$ cat src/rtl/imem_program_loader.sv
// rtl/imem_program_loader.sv - byte-serial framed boot loader writing instruction memory
// Holds the core in reset until a length-framed, XOR-checksummed image has been written.
module imem_program_loader #(
    parameter int          MAX_WORDS = 1024,
    parameter logic [31:0] BASE_ADDR = 32'h0000_0000,
    parameter int          TIMEOUT   = 100000,
    parameter logic [7:0]  SYNC_BYTE = 8'hA5
) (
    input  logic        clk,
    input  logic        rst,
    input  logic        byte_valid,
    input  logic [7:0]  byte_data,
    output logic        imem_we,
    output logic [31:0] imem_addr,
    output logic [31:0] imem_wdata,
    output logic        core_rst,
    output logic        done,
    output logic        err
);

    localparam int TW = $clog2(TIMEOUT + 1);

    typedef enum logic [2:0] {
        S_IDLE, S_LEN0, S_LEN1, S_DATA, S_CHK, S_DONE, S_ERROR
    } state_t;

    state_t        state_q, state_d;
    logic [15:0]   len_q, len_d;
    logic [15:0]   cnt_q, cnt_d;
    logic [1:0]    idx_q, idx_d;
    logic [31:0]   asm_q, asm_d;
    logic [7:0]    chk_q, chk_d;
    logic [TW-1:0] tmo_q, tmo_d;
    logic          we_q, we_d;
    logic [31:0]   addr_q, addr_d;
    logic [31:0]   wdata_q, wdata_d;
    logic [15:0]   len_new;

    assign len_new = {byte_data, len_q[7:0]};

    always_ff @(posedge clk or posedge rst) begin
        if (rst) begin
            state_q <= S_IDLE;
            len_q   <= '0;
            cnt_q   <= '0;
            idx_q   <= '0;
            asm_q   <= '0;
            chk_q   <= '0;
            tmo_q   <= '0;
            we_q    <= 1'b0;
            addr_q  <= BASE_ADDR;
            wdata_q <= '0;
        end else begin
            state_q <= state_d;
            len_q   <= len_d;
            cnt_q   <= cnt_d;
            idx_q   <= idx_d;
            asm_q   <= asm_d;
            chk_q   <= chk_d;
            tmo_q   <= tmo_d;
            we_q    <= we_d;
            addr_q  <= addr_d;
            wdata_q <= wdata_d;
        end
    end

    always_comb begin
        state_d = state_q;
        len_d   = len_q;
        cnt_d   = cnt_q;
        idx_d   = idx_q;
        asm_d   = asm_q;
        chk_d   = chk_q;
        tmo_d   = '0;
        we_d    = 1'b0;
        wdata_d = wdata_q;
        // Address advances the cycle after each write pulse.
        addr_d  = we_q ? addr_q + 32'd4 : addr_q;

        case (state_q)
            S_IDLE, S_ERROR: begin
                if (byte_valid && byte_data == SYNC_BYTE) begin
                    state_d = S_LEN0;
                    chk_d   = '0;
                    cnt_d   = '0;
                    idx_d   = '0;
                    addr_d  = BASE_ADDR;
                end
            end
            S_LEN0: begin
                if (byte_valid) begin
                    len_d[7:0] = byte_data;
                    state_d    = S_LEN1;
                end
            end
            S_LEN1: begin
                if (byte_valid) begin
                    len_d = len_new;
                    if (32'(len_new) > 32'(MAX_WORDS)) begin
                        state_d = S_ERROR;
                    end else if (len_new == 16'd0) begin
                        state_d = S_CHK;
                    end else begin
                        state_d = S_DATA;
                    end
                end
            end
            S_DATA: begin
                if (byte_valid) begin
                    asm_d[{idx_q, 3'b000} +: 8] = byte_data;
                    chk_d = chk_q ^ byte_data;
                    idx_d = idx_q + 2'd1;
                    if (idx_q == 2'd3) begin
                        we_d    = 1'b1;
                        wdata_d = {byte_data, asm_q[23:0]};
                        cnt_d   = cnt_q + 16'd1;
                        if (cnt_q + 16'd1 == len_q) begin
                            state_d = S_CHK;
                        end
                    end
                end
            end
            S_CHK: begin
                if (byte_valid) begin
                    state_d = (byte_data == chk_q) ? S_DONE : S_ERROR;
                end
            end
            default: ;
        endcase

        // Inter-byte idle watchdog while a frame is in progress.
        if (state_q inside {S_LEN0, S_LEN1, S_DATA, S_CHK} && !byte_valid) begin
            if (tmo_q == TW'(TIMEOUT - 1)) begin
                state_d = S_ERROR;
            end else begin
                tmo_d = tmo_q + TW'(1);
            end
        end
    end

    assign imem_we    = we_q;
    assign imem_addr  = addr_q;
    assign imem_wdata = wdata_q;
    assign core_rst   = (state_q != S_DONE);
    assign done       = (state_q == S_DONE);
    assign err        = (state_q == S_ERROR);

endmodule

$ cat config.mk
export PLATFORM = ihp-sg13g2
export DESIGN_NAME = imem_program_loader
export DESIGN_NICKNAME = d
export VERILOG_FILES = /design/src/rtl/imem_program_loader.sv
export SDC_FILE = /design/constraint.sdc
export NUM_CORES = 1
export LEC_CHECK = 0
export BUFFER_PORTS_ARGS = -buffer_cell sg13g2_buf_4
export CAP_MARGIN = 20
export CELL_PAD_IN_SITES_DETAIL_PLACEMENT = 0
export CELL_PAD_IN_SITES_GLOBAL_PLACEMENT = 1
export CORE_MARGIN = 20
export CORE_UTILIZATION = 44
export DETAILED_ROUTE_END_ITERATION = 7
export GPL_ROUTABILITY_DRIVEN = 0
export PLACE_DENSITY_LB_ADDON = 0.2
export SLEW_MARGIN = 20
export SYNTH_ARGS = -nofsm -noshare
export SYNTH_HDL_FRONTEND = slang
export SYNTH_SLANG_ARGS = --single-unit
$ cat constraint.sdc
create_clock -name clk -period 3.23 [get_ports clk]
set_input_delay 0.646 -clock clk [delete_from_list [all_inputs] [get_ports clk]]
set_output_delay 0.646 -clock clk [all_outputs]
set_load 0.005 [all_outputs]
After elaboration in Yosys (flattened, before gate mapping) --
Cells that the tools add are included.
Operators by class: add/sub/neg operators 5, $mul 0, div/mod/pow operators 0, order comparisons 1, equal/unequal tests 15, shift-type cells 2, multiplexer cells 34, bitwise operators 2, reduce and logical (&&, ||, !) cells 14
Operators by type and width (number):
- 32-bit two-way mux | 3
- 16-bit two-way mux | 3
- 17-bit two-way mux | 2
- 3-bit two-way mux | 11
- 32-bit by 3-bit adder with 32-bit output, second input constant | 1
- 32-bit bitwise mux | 1
- 16-bit case mux with 2 select lines | 1
- 8-bit case mux with 2 select lines | 2
- 8-bit by 7-bit variable shift with 32-bit output, first input constant | 1
- 8-bit by 7-bit indexed part select with 32-bit output | 1
- 8-bit two-way mux | 3
- 17-bit by 1-bit adder with 17-bit output, second input constant | 1
- 17-bit equality test, second input constant | 1
- 16-bit by 1-bit adder with 16-bit output, second input constant | 1
- 16-bit equality test | 1
- 16-bit by 11-bit > comparator with 1-bit output, second input constant | 1
- 16-bit zero test | 1
- 3-bit case mux with 5 select lines | 1
- 3-bit equality test, second input constant | 3
- 3-bit AND reduction | 3
- 8-bit equality test | 1
- 8-bit equality test, second input constant | 1
- 8-bit XOR | 1
- 5-bit negation with 7-bit output | 1
- other kinds (18) | 27
Storage, ports and cells: bits in registers 159, latch bits 0, bits in writable memories 0, memory bits (read-only) 0, bits of input ports 11, output and inout port bits 68, logic and storage cells 84, memories kept 0

Logic depth before layout (Yosys ltp) --
Gate-level depths: netlist of run 1.
word-level depth 8, depth in mapped cells 11, gate-level depth less buffers 7

Worst setup path before layout of run 1 --
No wires, ideal clock.
kind input to register, start point input byte_data[3], end point register cnt_q[6], setup time 127 ps, data arrival time 1677 ps, data required time 3103 ps, path slack 1426 ps, stages 9, buffers on the path 3, cells stage by stage buf_2 -> or3_1 -> nor4_1 -> and2_1 -> buf_2 -> nor2_1 -> buf_2 -> o21ai_1 -> o21ai_1
Between the ends: cells in the longest elaborated chain, start to end 4
RTL lines:
- from (decl) | RTL line 12 | input logic [7:0] byte_data,
- 8-bit equality test | RTL line 82 | if (byte_valid && byte_data == SYNC_BYTE) begin
- 1-bit logical AND | RTL line 82
- 2-bit inequality test (no line)
- 4-bit AND reduction (no line)
- to (signal assigned) | RTL line 56 | cnt_q <= cnt_d;
- to (decl) | RTL line 29 | logic [15:0] cnt_q, cnt_d;
No other way between the ends. A chain may end at the register's enable or synchronous reset.

Worst setup path after layout of run 1 --
start point register addr_q[2] (netlist: imem_addr[2]), end point register addr_q[27] (netlist: imem_addr[27])
Between the ends: cells in the longest elaborated chain, start to end 4
RTL lines:
- from (decl) | RTL line 35 | logic [31:0] addr_q, addr_d;
- from (signal assigned) | RTL line 62 | addr_q <= addr_d;
- 32-bit by 3-bit adder with 32-bit output * | RTL line 78 | addr_d = we_q ? addr_q + 32'd4 : addr_q;
- 32-bit two-way mux * | RTL line 78
- 32-bit two-way mux | RTL line 82
- 32-bit two-way mux * | RTL line 80 | case (state_q)
- named net addr_d[27] | RTL line 35
Mark *: on every way through the listed nets, which the timed path passes. The rest lies on a longest branch.

==> qor.json, run 1 <==
{
  "pwr": {
    "power.density_cell_area_mw_per_mm2": 339,
    "irDropWorstVdd_uv": 5190,
    "power.static_leakage_nw": 964
  },
  "floorplanning": {
    "core_mm2": 0.0297,
    "tapcell.inserted": 0,
    "die_width_um": 215,
    "die_area_mm2": 0.0463,
    "dieHeight_um": 215,
    "initial_core_util_pct": 45.5,
    "row_count": 45,
    "num_io_pins": 79
  },
  "timing": {
    "hold_viol_final": 0,
    "finClkSkew_ps": 4.14,
    "fin_crit_ps": 1960,
    "setup-tns-final_ps": 0,
    "relSlewSlack_pct": 67.6,
    "finalSetupViolations": 0,
    "part_of_the_cycle_the_worst_path_needs_pct": 60.6,
    "rsz0062_at_grt": "no",
    "achievable_clock_frequency_mhz": 510,
    "tightestPinTransition_ps": 811,
    "pins_over_their_fanout_limit": 1,
    "final_max_slew_viol_count": 0
  },
  "finish": {
    "synthesis_to_layout_area_growth_pct": 19.2,
    "postLayoutCoreUtil_pct": 54.2,
    "final-seq-area_mm2": 0.00730,
    "layout.cells.most_common_list": "sg13g2_dfrbpq_1 (149), sg13g2_buf_4 (76), sg13g2_mux2_1 (74), sg13g2_nor2_1 (71), sg13g2_o21ai_1 (68)",
    "final_common_cell": "sg13g2_dfrbpq_1",
    "area_of_all_placed_cells_without_fillers_mm2": 0.0161,
    "fillerInstances": 1591,
    "proportion_of_layout_cells_with_a_drive_suffix_above_1_pct": 15.3,
    "multiInputGateArea_mm2": 0.00556,
    "num-nets-final": 872,
    "n_antenna_cell": 0
  },
  "cts": {
    "ctsResizeCount": 0,
    "hold_fix_buffer_count_after_cts": 0,
    "path_clk_slew_ps": 30,
    "clkSinkCount": 149,
    "cts_buffers": 49,
    "clock_insertion_delay_at_the_later_pin_of_the_skew_report_ps": 370,
    "clock-root-buffer": "sg13g2_buf_8",
    "h_tree_levels": 5,
    "cts_tree": "done",
    "cts_setup_buffers": 0,
    "cts-root-to-sink-buffers": 3
  },
  "route": {
    "drt_iter0_markers": 180,
    "final_routed_drc_violation_total": 0,
    "route.antenna.remaining_nets": 0,
    "drt-total-wl_um": 25300,
    "viasPerCell": 6.41,
    "routedWlPerCell_um": 29.1,
    "dr.pass1.iters": 4,
    "num_vias": 5577
  },
  "placed_design": {
    "number_of_buffers_added_on_ports": 76,
    "dp.final_hpwl_um": 18600,
    "dpl-instance-area_mm2": 0.0145
  },
  "hold_path": {
    "holdPathStages": 2,
    "hold_path_class": "flip-flop to flip-flop"
  },
  "global_routing": {
    "grt_pass1_vias": 5785,
    "grt_use_total_pct": 7.49,
    "antenna_violations_before_repair": 0,
    "grt_start_max_net_pins": 17,
    "grt_overflow": 0,
    "grt_pass1_wl_um": 39900
  },
  "outcome": {
    "failed_checks": "max-fanout violations",
    "run_status": "finished, violations left"
  },
  "logic_synthesis": {
    "synthesis.area_mm2": 0.0135,
    "ys_seq_elements": 149,
    "synth.lib_cells_used.distinct": 33,
    "yosys.area.top_type_share_pct": 54.0,
    "ys_warn_count": 1,
    "synth_top_area_cell": "sg13g2_dfrbpq_1",
    "synthesis.area_per_instance_um2": 18.4,
    "post_synth_main_area_contributors": "sg13g2_dfrbpq_1 (54%), sg13g2_mux2_1 (9.9%), sg13g2_o21ai_1 (4.6%), sg13g2_xnor2_1 (4.2%), sg13g2_nor2_1 (3.8%)",
    "synth_flop_cell": "sg13g2_dfrbpq_1",
    "postSynthCellCount": 736,
    "yosysSeqAreaShare_pct": 54.0
  },
  "critical_path": {
    "rr_worst_depth": 7,
    "path_max_fanout": 7,
    "worstPathRequired_ps": 3480,
    "setup.worst_path.class": "flip-flop to flip-flop",
    "setup.worst_path.start_class": "flip-flop",
    "cp_data_arrival_time_ps": 2200,
    "endpoint_kind": "flip-flop"
  },
  "run": {
    "drv.max_cap_violation_count": 0
  }
}
metal layers:
layer | global-route usage [%] | wire, µm
Metal2 | 18.3 | 13100
Metal3 | 12.2 | 11600
Metal4 | 0.144 | 604
Metal5 | 0 | 3
path summary, 6_finish.rpt:
path                              startpoint            end  slack [ps]
max in group asynchronous                rst  imem_addr[27]        1950
worst max-delay path            imem_addr[2]  imem_addr[27]        1270
worst max register to register  imem_addr[2]  imem_addr[27]        1270
worst min register to register      chk_q[7]       chk_q[7]         300
worst min-delay path                chk_q[7]       chk_q[7]         300
min in group asynchronous                rst       tmo_q[6]         530
critical path, stage by stage (launching register included):
cell	delay, ps
sg13g2_dfrbpq_1	240
sg13g2_and4_1	230
sg13g2_and4_1	260
sg13g2_nand4_1	410
sg13g2_nor4_2	320
sg13g2_nand4_1	180
sg13g2_xnor2_1	130
sg13g2_nor2_2	60
through the flow:
step                      power, mW  cells  setup slack [ps]  hold WS [ps]
after floorplan                3.18    737              1080           270
after global placement         3.35    810              1180           290
after detailed placement       3.36    810              1120           297
after CTS                      5.50    870              1270           305
after global routing           5.65    870              1070           319
final                          5.47    870              1270           304
Yosys cell counts (5+ instances only):
library cell	number
sg13g2_nand2_1	45
sg13g2_nand3_1	26
sg13g2_a21oi_1	18
sg13g2_nand2b_1	26
sg13g2_buf_2	18
sg13g2_and2_1	15
sg13g2_xnor2_1	39
sg13g2_xor2_1	26
sg13g2_nor2_1	71
sg13g2_nand4_1	23
sg13g2_buf_1	44
sg13g2_and4_1	5
sg13g2_nor3_1	14
sg13g2_nor4_1	7
sg13g2_nor2b_1	14
sg13g2_dfrbpq_1	149
sg13g2_o21ai_1	68
sg13g2_inv_1	21
sg13g2_mux2_1	74
cells by family after synthesis:
kind of cell | Yosys count | share of synthesized area, %
other cells | 1 | 0.0537
buf+inv | 86 | 4.81
simple gates | 267 | 17.7
mux | 74 | 9.94
flops | 149 | 54.0
xor+xnor | 65 | 6.98
compound gates | 94 | 6.51
report_power, final:
group	internal, mW	switching [mW]
logic	0.257	0.238
clock network	1.48	0.646
registers	2.73	0.121
total	4.46	1.00
registers in the layout (all words and copies together), names as in the netlist, 3 cells and up:
register	flops
tmo_q	17
imem_wdata	32
state_q	3
len_q	16
imem_addr	30
chk_q	8
cnt_q	16
asm_q	24
cell type report:
type                       instances  area share [%]
timing repair buffer             138            9.66
clock inverter                    11           0.372
multi-input combinational        500            34.5
clock buffer                      49            9.34
sequential                       149            45.3
inverter                          21           0.721
tie                                2          0.0901
Note: power is estimated with default switching activity, not from simulation.
==> run 2, diff against run 1 <==
==> constraint.sdc (replaced) <==
create_clock -name clk -period 1.7 [get_ports clk]
set_input_delay 0.34 -clock clk [delete_from_list [all_inputs] [get_ports clk]]
set_output_delay 0.34 -clock clk [all_outputs]
set_load 0.005 [all_outputs]
==> run 2 against run 1 <==
  * The flow still finishes with violations (max-fanout violations)
  * Register-to-register slack worse by 1200 ps
  * Global-route usage is 0.18 points higher
  * Worst hold slack got worse by 100 ps
  * Largest cell class unchanged
  * Cell count up 3.1%
  * Routed wire length grew 2.2%
  * Critical endpoint is now imem_addr[21]
  * Highest routed layer is now Metal4
  * Maximum frequency is 23% higher
  * Sequential cell count unchanged
==> qor.json, run 2 (same netlist as run 1, synthesis figures left out) <==
{
  "outcome": {
    "failed_checks": "max-fanout violations",
    "run_status": "finished, violations left"
  },
  "critical_path": {
    "worstSetupEndpoint": "imem_addr[21]",
    "rr_worst_depth": 8,
    "path_max_fanout": 6,
    "critical_path_depth": 8,
    "reg2reg_from": "imem_addr[3]",
    "setup.worst_path.class": "flip-flop to flip-flop",
    "cpPeakStageDelay_ps": 230,
    "cp_delay_by_family_top": "simple AND/OR/NAND/NOR gates",
    "worstPathRequired_ps": 1940,
    "r2r_slack_ps": 110,
    "critPathSlowestCell": "sg13g2_and4_1",
    "cp_data_arrival_time_ps": 1830,
    "setup.worst_path.start_class": "flip-flop",
    "critical_path.reg2reg.endpoint": "imem_addr[21]",
    "crit_path_cell_trace": "and4_1 > and4_1 > nand4_1 > buf_2 > nor3_2 > nand4_1 > xor2_1 > nor2_1",
    "critical_path.startpoint": "imem_addr[3]",
    "timing.critical_path.buf_inv": 1,
    "endpoint_kind": "flip-flop"
  },
  "timing": {
    "rsz0062_at_grt": "no",
    "pins_over_their_fanout_limit": 1,
    "fin_crit_ps": 1590,
    "hold_slack_ps": 199,
    "part_of_the_cycle_the_worst_path_needs_pct": 93.7,
    "relSlewSlack_pct": 87.5,
    "setup-tns-final_ps": 0,
    "achievable_clock_frequency_mhz": 628,
    "final_max_slew_viol_count": 0,
    "tightestPinTransition_ps": 313,
    "hold_viol_final": 0,
    "finalSetupViolations": 0,
    "finClkSkew_ps": 9.04
  },
  "route": {
    "routedWlPerCell_um": 28.8,
    "route.metal3.wl_um": 11900,
    "metal2Wirelength_um": 13500,
    "final_routed_drc_violation_total": 0,
    "dr.pass1.iters": 4,
    "num_vias": 5662,
    "route.antenna.remaining_nets": 0,
    "metal4_length_um": 479,
    "drt_iter0_markers": 324,
    "drt-total-wl_um": 25900,
    "viasPerCell": 6.31
  },
  "floorplanning": {
    "initial_core_util_pct": 45.5,
    "row_count": 45,
    "tapcell.inserted": 0,
    "dieHeight_um": 215,
    "die_area_mm2": 0.0463,
    "die_width_um": 215,
    "num_io_pins": 79,
    "core_mm2": 0.0297
  },
  "global_routing": {
    "grt_pass1_vias": 5983,
    "antenna_violations_before_repair": 0,
    "grt_pass1_wl_um": 41000,
    "grt_overflow": 0,
    "grt_use_total_pct": 7.67,
    "grt_start_max_net_pins": 17
  },
  "cts": {
    "clock-root-buffer": "sg13g2_buf_8",
    "path_clk_slew_ps": 30,
    "cts_tree": "done",
    "cts-root-to-sink-buffers": 3,
    "cts_buffers": 49,
    "h_tree_levels": 5,
    "hold_fix_buffer_count_after_cts": 0,
    "clkSinkCount": 149,
    "clock_insertion_delay_at_the_later_pin_of_the_skew_report_ps": 370
  },
  "placed_design": {
    "dpl-instance-area_mm2": 0.0148,
    "number_of_buffers_added_on_ports": 76,
    "placed_cells": 836,
    "dp.final_hpwl_um": 19400
  },
  "finish": {
    "largest_reg_flops": 32,
    "finalNonFillerCells": 897,
    "area_of_all_placed_cells_without_fillers_mm2": 0.0164,
    "num-nets-final": 899,
    "synthesis_to_layout_area_growth_pct": 21.0,
    "proportion_of_layout_cells_with_a_drive_suffix_above_1_pct": 16.3,
    "fillerInstances": 1565,
    "n_antenna_cell": 0,
    "final_common_cell": "sg13g2_dfrbpq_1",
    "layout.cells.most_common_list": "sg13g2_dfrbpq_1 (149), sg13g2_buf_4 (78), sg13g2_mux2_1 (74), sg13g2_buf_1 (74), sg13g2_nor2_1 (71)"
  },
  "pwr": {
    "power.static_leakage_nw": 957,
    "power.density_cell_area_mw_per_mm2": 635,
    "irDropWorstVdd_uv": 7520
  },
  "run": {
    "drv.max_cap_violation_count": 0
  },
  "hold_path": {
    "hold_path_class": "input port to flip-flop"
  }
}
run 2: cell types whose count changed in the layout (fill, tap and decap cells not counted), sizes merged:
cell	change
buf	+27
run 2: worst reg2reg max path: stages, from the launching register on:
cell	delay, ps
sg13g2_dfrbpq_1	210
sg13g2_and4_1	190
sg13g2_and4_1	230
sg13g2_nand4_1	160
sg13g2_buf_2	150
sg13g2_nor3_2	140
sg13g2_nand4_1	180
sg13g2_xor2_1	140
sg13g2_nor2_1	70
run 2: through the flow:
step / utilization, % / setup WS, ps / total power, mW
after floorplan: - / 155 / 6.04
after global placement: 49.7 / 118 / 6.40
after detailed placement: 49.7 / 105 / 6.41
after CTS: 55.0 / 52.6 / 10.4
after global routing: 55.0 / 8.62 / 10.7
final: 55.0 / 107 / 10.4
run 2: what timing repair did:
action                     CTS  global route
setup buffers                0             1
setup endpoints to repair    0             4
gates resized for setup      0             2
run 2: cell type report:
type                            count  area [µm²]  share of cell area (%)
Sequential cell                   149        7300                    44.6
Multi-Input combinational cell    500        5560                    34.0
Timing Repair Buffer              165        1800                    11.0
Clock buffer                       49        1500                    9.20
Inverter                           21         120                   0.732
Clock inverter                     11        59.9                   0.366
Tie cell                            2        14.5                  0.0887
run 2: power breakdown:
part	switching [mW]	internal, mW
sequential	0.238	5.18
combinational	0.461	0.491
clock	1.21	2.81
run 2: worst min-delay path by stage:
stage / startpoint / end / slack [ps] / cells past startpoint
floorplan: imem_wdata[26] / imem_wdata[26] / 270 / 2
global placement: imem_wdata[26] / imem_wdata[26] / 280 / 2
CTS: byte_data[7] / asm_q[7] / 180 / 2
global route: byte_data[7] / asm_q[7] / 170 / 2
detailed placement: chk_q[7] / chk_q[7] / 300 / 2
finish: byte_data[7] / len_q[7] / 200 / 2
run 2: routing by layer:
layer	vias up	part of all wire [%]	track usage, %
Metal1	2924	-	-
Metal2	2640	52	18.4
Metal3	98	46	12.8
Metal4	0	1.9	0.0674
Metal5	-	0	0
==> run 3, diff against run 2 <==
--- a/config.mk
+++ b/config.mk
@@ -11,6 +11,7 @@
 export CELL_PAD_IN_SITES_GLOBAL_PLACEMENT = 1
 export CORE_MARGIN = 20
 export CORE_UTILIZATION = 44
+export CTS_BUF_LIST = sg13g2_buf_16
 export DETAILED_ROUTE_END_ITERATION = 7
 export GPL_ROUTABILITY_DRIVEN = 0
 export PLACE_DENSITY_LB_ADDON = 0.2
==> run 3 against run 2 <==
  * The flow still finishes with violations (max-fanout violations)
  * Non-clock buffer count unchanged
  * Design area increased by 4.4%
  * First-iteration DRC count increased by 6.5%
  * Critical path depth unchanged
  * Worst hold slack improved by 81 ps
  * Sequential share of layout area decreased by 1.9 points
  * Via count about the same
  * Routed wire length increased by 1.3%
  * Maximum frequency about the same
  * Critical path type unchanged
==> qor.json, run 3 (same netlist as run 1, synthesis figures left out) <==
{
  "route": {
    "drt-total-wl_um": 26200,
    "dr.pass1.iters": 4,
    "num_vias": 5663,
    "drt_iter0_markers": 345,
    "route.antenna.remaining_nets": 0,
    "routedWlPerCell_um": 29.2,
    "final_routed_drc_violation_total": 0,
    "viasPerCell": 6.31
  },
  "placed_design": {
    "placed_cells": 836,
    "number_of_buffers_added_on_ports": 76,
    "dp.final_hpwl_um": 19400
  },
  "pwr": {
    "power.static_leakage_nw": 935,
    "power.share.sequential_pct": 45.1,
    "power.density_cell_area_mw_per_mm2": 705,
    "power_report.internal_total_mw": 9.87,
    "switchingPower_mw": 2.17,
    "irDropWorstVdd_uv": 17500,
    "comb_power_share_pct": 7.9,
    "switching_share_pct": 18.0,
    "share_clk_of_total_power_pct": 47.0
  },
  "timing": {
    "pins_over_their_fanout_limit": 1,
    "setup-tns-final_ps": 0,
    "final_max_slew_viol_count": 0,
    "finClkSkew_ps": 4.98,
    "finalSetupViolations": 0,
    "fin_crit_ps": 1590,
    "relSlewSlack_pct": 87.1,
    "part_of_the_cycle_the_worst_path_needs_pct": 93.7,
    "rsz0062_at_grt": "no",
    "hold_viol_final": 0,
    "tightestPinTransition_ps": 323,
    "achievable_clock_frequency_mhz": 628
  },
  "floorplanning": {
    "num_io_pins": 79,
    "initial_core_util_pct": 45.5,
    "die_area_mm2": 0.0463,
    "row_count": 45,
    "dieHeight_um": 215,
    "tapcell.inserted": 0,
    "core_mm2": 0.0297,
    "die_width_um": 215
  },
  "global_routing": {
    "grt_pass1_wl_um": 41500,
    "grt_start_max_net_pins": 17,
    "grt_pass1_vias": 6020,
    "grt_overflow": 0,
    "antenna_violations_before_repair": 0,
    "grt_use_total_pct": 7.76
  },
  "critical_path": {
    "crit_path_cell_trace": "and4_1 > and4_1 > nand4_1 > buf_2 > nor3_2 > nand4_1 > xor2_1 > nor2_1",
    "cpPeakStageDelay_ps": 230,
    "endpoint_kind": "flip-flop",
    "worstPathRequired_ps": 1860,
    "rr_worst_depth": 8,
    "path_max_fanout": 6,
    "cp_data_arrival_time_ps": 1750,
    "setup.worst_path.class": "flip-flop to flip-flop",
    "critPathSlowestCell": "sg13g2_and4_1",
    "setup.worst_path.start_class": "flip-flop"
  },
  "finish": {
    "layout.cells.most_common_list": "sg13g2_dfrbpq_1 (149), sg13g2_buf_4 (78), sg13g2_mux2_1 (74), sg13g2_buf_1 (74), sg13g2_nor2_1 (71)",
    "finalNonFillerCells": 897,
    "synthesis_to_layout_area_growth_pct": 26.4,
    "final_common_cell": "sg13g2_dfrbpq_1",
    "proportion_of_layout_cells_with_a_drive_suffix_above_1_pct": 16.3,
    "num-nets-final": 899,
    "n_antenna_cell": 0,
    "largest_reg_flops": 32
  },
  "cts": {
    "clock-root-buffer": "sg13g2_buf_16",
    "clock_insertion_delay_at_the_later_pin_of_the_skew_report_ps": 290,
    "path_clk_slew_ps": 20,
    "cts_tree": "done",
    "hold_fix_buffer_count_after_cts": 0,
    "h_tree_levels": 5,
    "cts-root-to-sink-buffers": 3,
    "cts_buffers": 49,
    "clkSinkCount": 149
  },
  "outcome": {
    "failed_checks": "max-fanout violations",
    "run_status": "finished, violations left"
  },
  "hold_path": {
    "hold_path_class": "input port to flip-flop",
    "holdPathStages": 2
  },
  "run": {
    "drv.max_cap_violation_count": 0
  }
}
[run 3: timing repair]
action / in CTS / in global routing
endpoints found under the setup margin: 0 / 3
setup buffers: 0 / 1
hold endpoints to repair: 0 / 0
resized for setup: 0 / 2
[run 3: final cells by class]
cell class,instances,area (µm²)
multi-input cells,500,5560
clock buffers,49,2220
flip-flops and latches,149,7300
tie cells,2,14.5
repair buffers,165,1800
fillers,1510,12600
clock inverters,11,59.9
inverters,21,120
[run 3: power by group through the flow]
stage               clock network (mW)  registers [mW]  logic (mW)
detailed placement                   0            5.46       0.951
floorplan                            0            5.35       0.682
finish                            5.65            5.43       0.955
global placement                     0            5.46       0.938
global route                      5.87            5.47        1.06
CTS                               5.70            5.43       0.963
[run 3: critical path: cells and delay by family (launching register included)]
kind,cells,cell delay (ps)
buffers and inverters,1,150
and+or+nand+nor,6,970
xor gates and xnor gates,1,140
DFF,1,210
[run 3: through the flow]
| step | instance area (µm²) | util, % | total power [mW] | hold WS, ps | setup WS [ps] |
|---|---|---|---|---|---|
| 2_1_floorplan | 13500 | - | 6.04 | 270 | 155 |
| 3_3_place_gp | 14800 | 49.7 | 6.40 | 282 | 118 |
| 3_5_place_dp | 14800 | 49.7 | 6.41 | 300 | 105 |
| 4_1_cts | 17100 | 57.4 | 12.1 | 260 | 50.6 |
| 5_1_grt | 17100 | 57.5 | 12.4 | 264 | 6.72 |
| 6_report | 17100 | 57.5 | 12.0 | 280 | 108 |
[run 3: routing by layer]
metal / part of all wire, % / routed length, µm / up-vias / global-route usage [%]
Metal5: 0.092 / 24 / - / 0
Metal4: 2.4 / 641 / 5 / 0.0770
Metal3: 46 / 12000 / 104 / 12.8
Metal2: 52 / 13600 / 2628 / 18.8
Metal1: - / - / 2926 / -
[run 3: path summary, 6_finish.rpt]
| path | startpoint | end | slack (ps) |
|---|---|---|---|
| worst max-delay path | imem_addr[3] | imem_addr[21] | 110 |
| worst min-delay path | byte_data[7] | len_q[7] | 280 |
| worst max register to register | imem_addr[3] | imem_addr[21] | 110 |
| worst min register to register | chk_q[7] | chk_q[7] | 310 |
| max in group asynchronous | rst | len_q[3] | 830 |
| min in group asynchronous | rst | imem_wdata[29] | 440 |
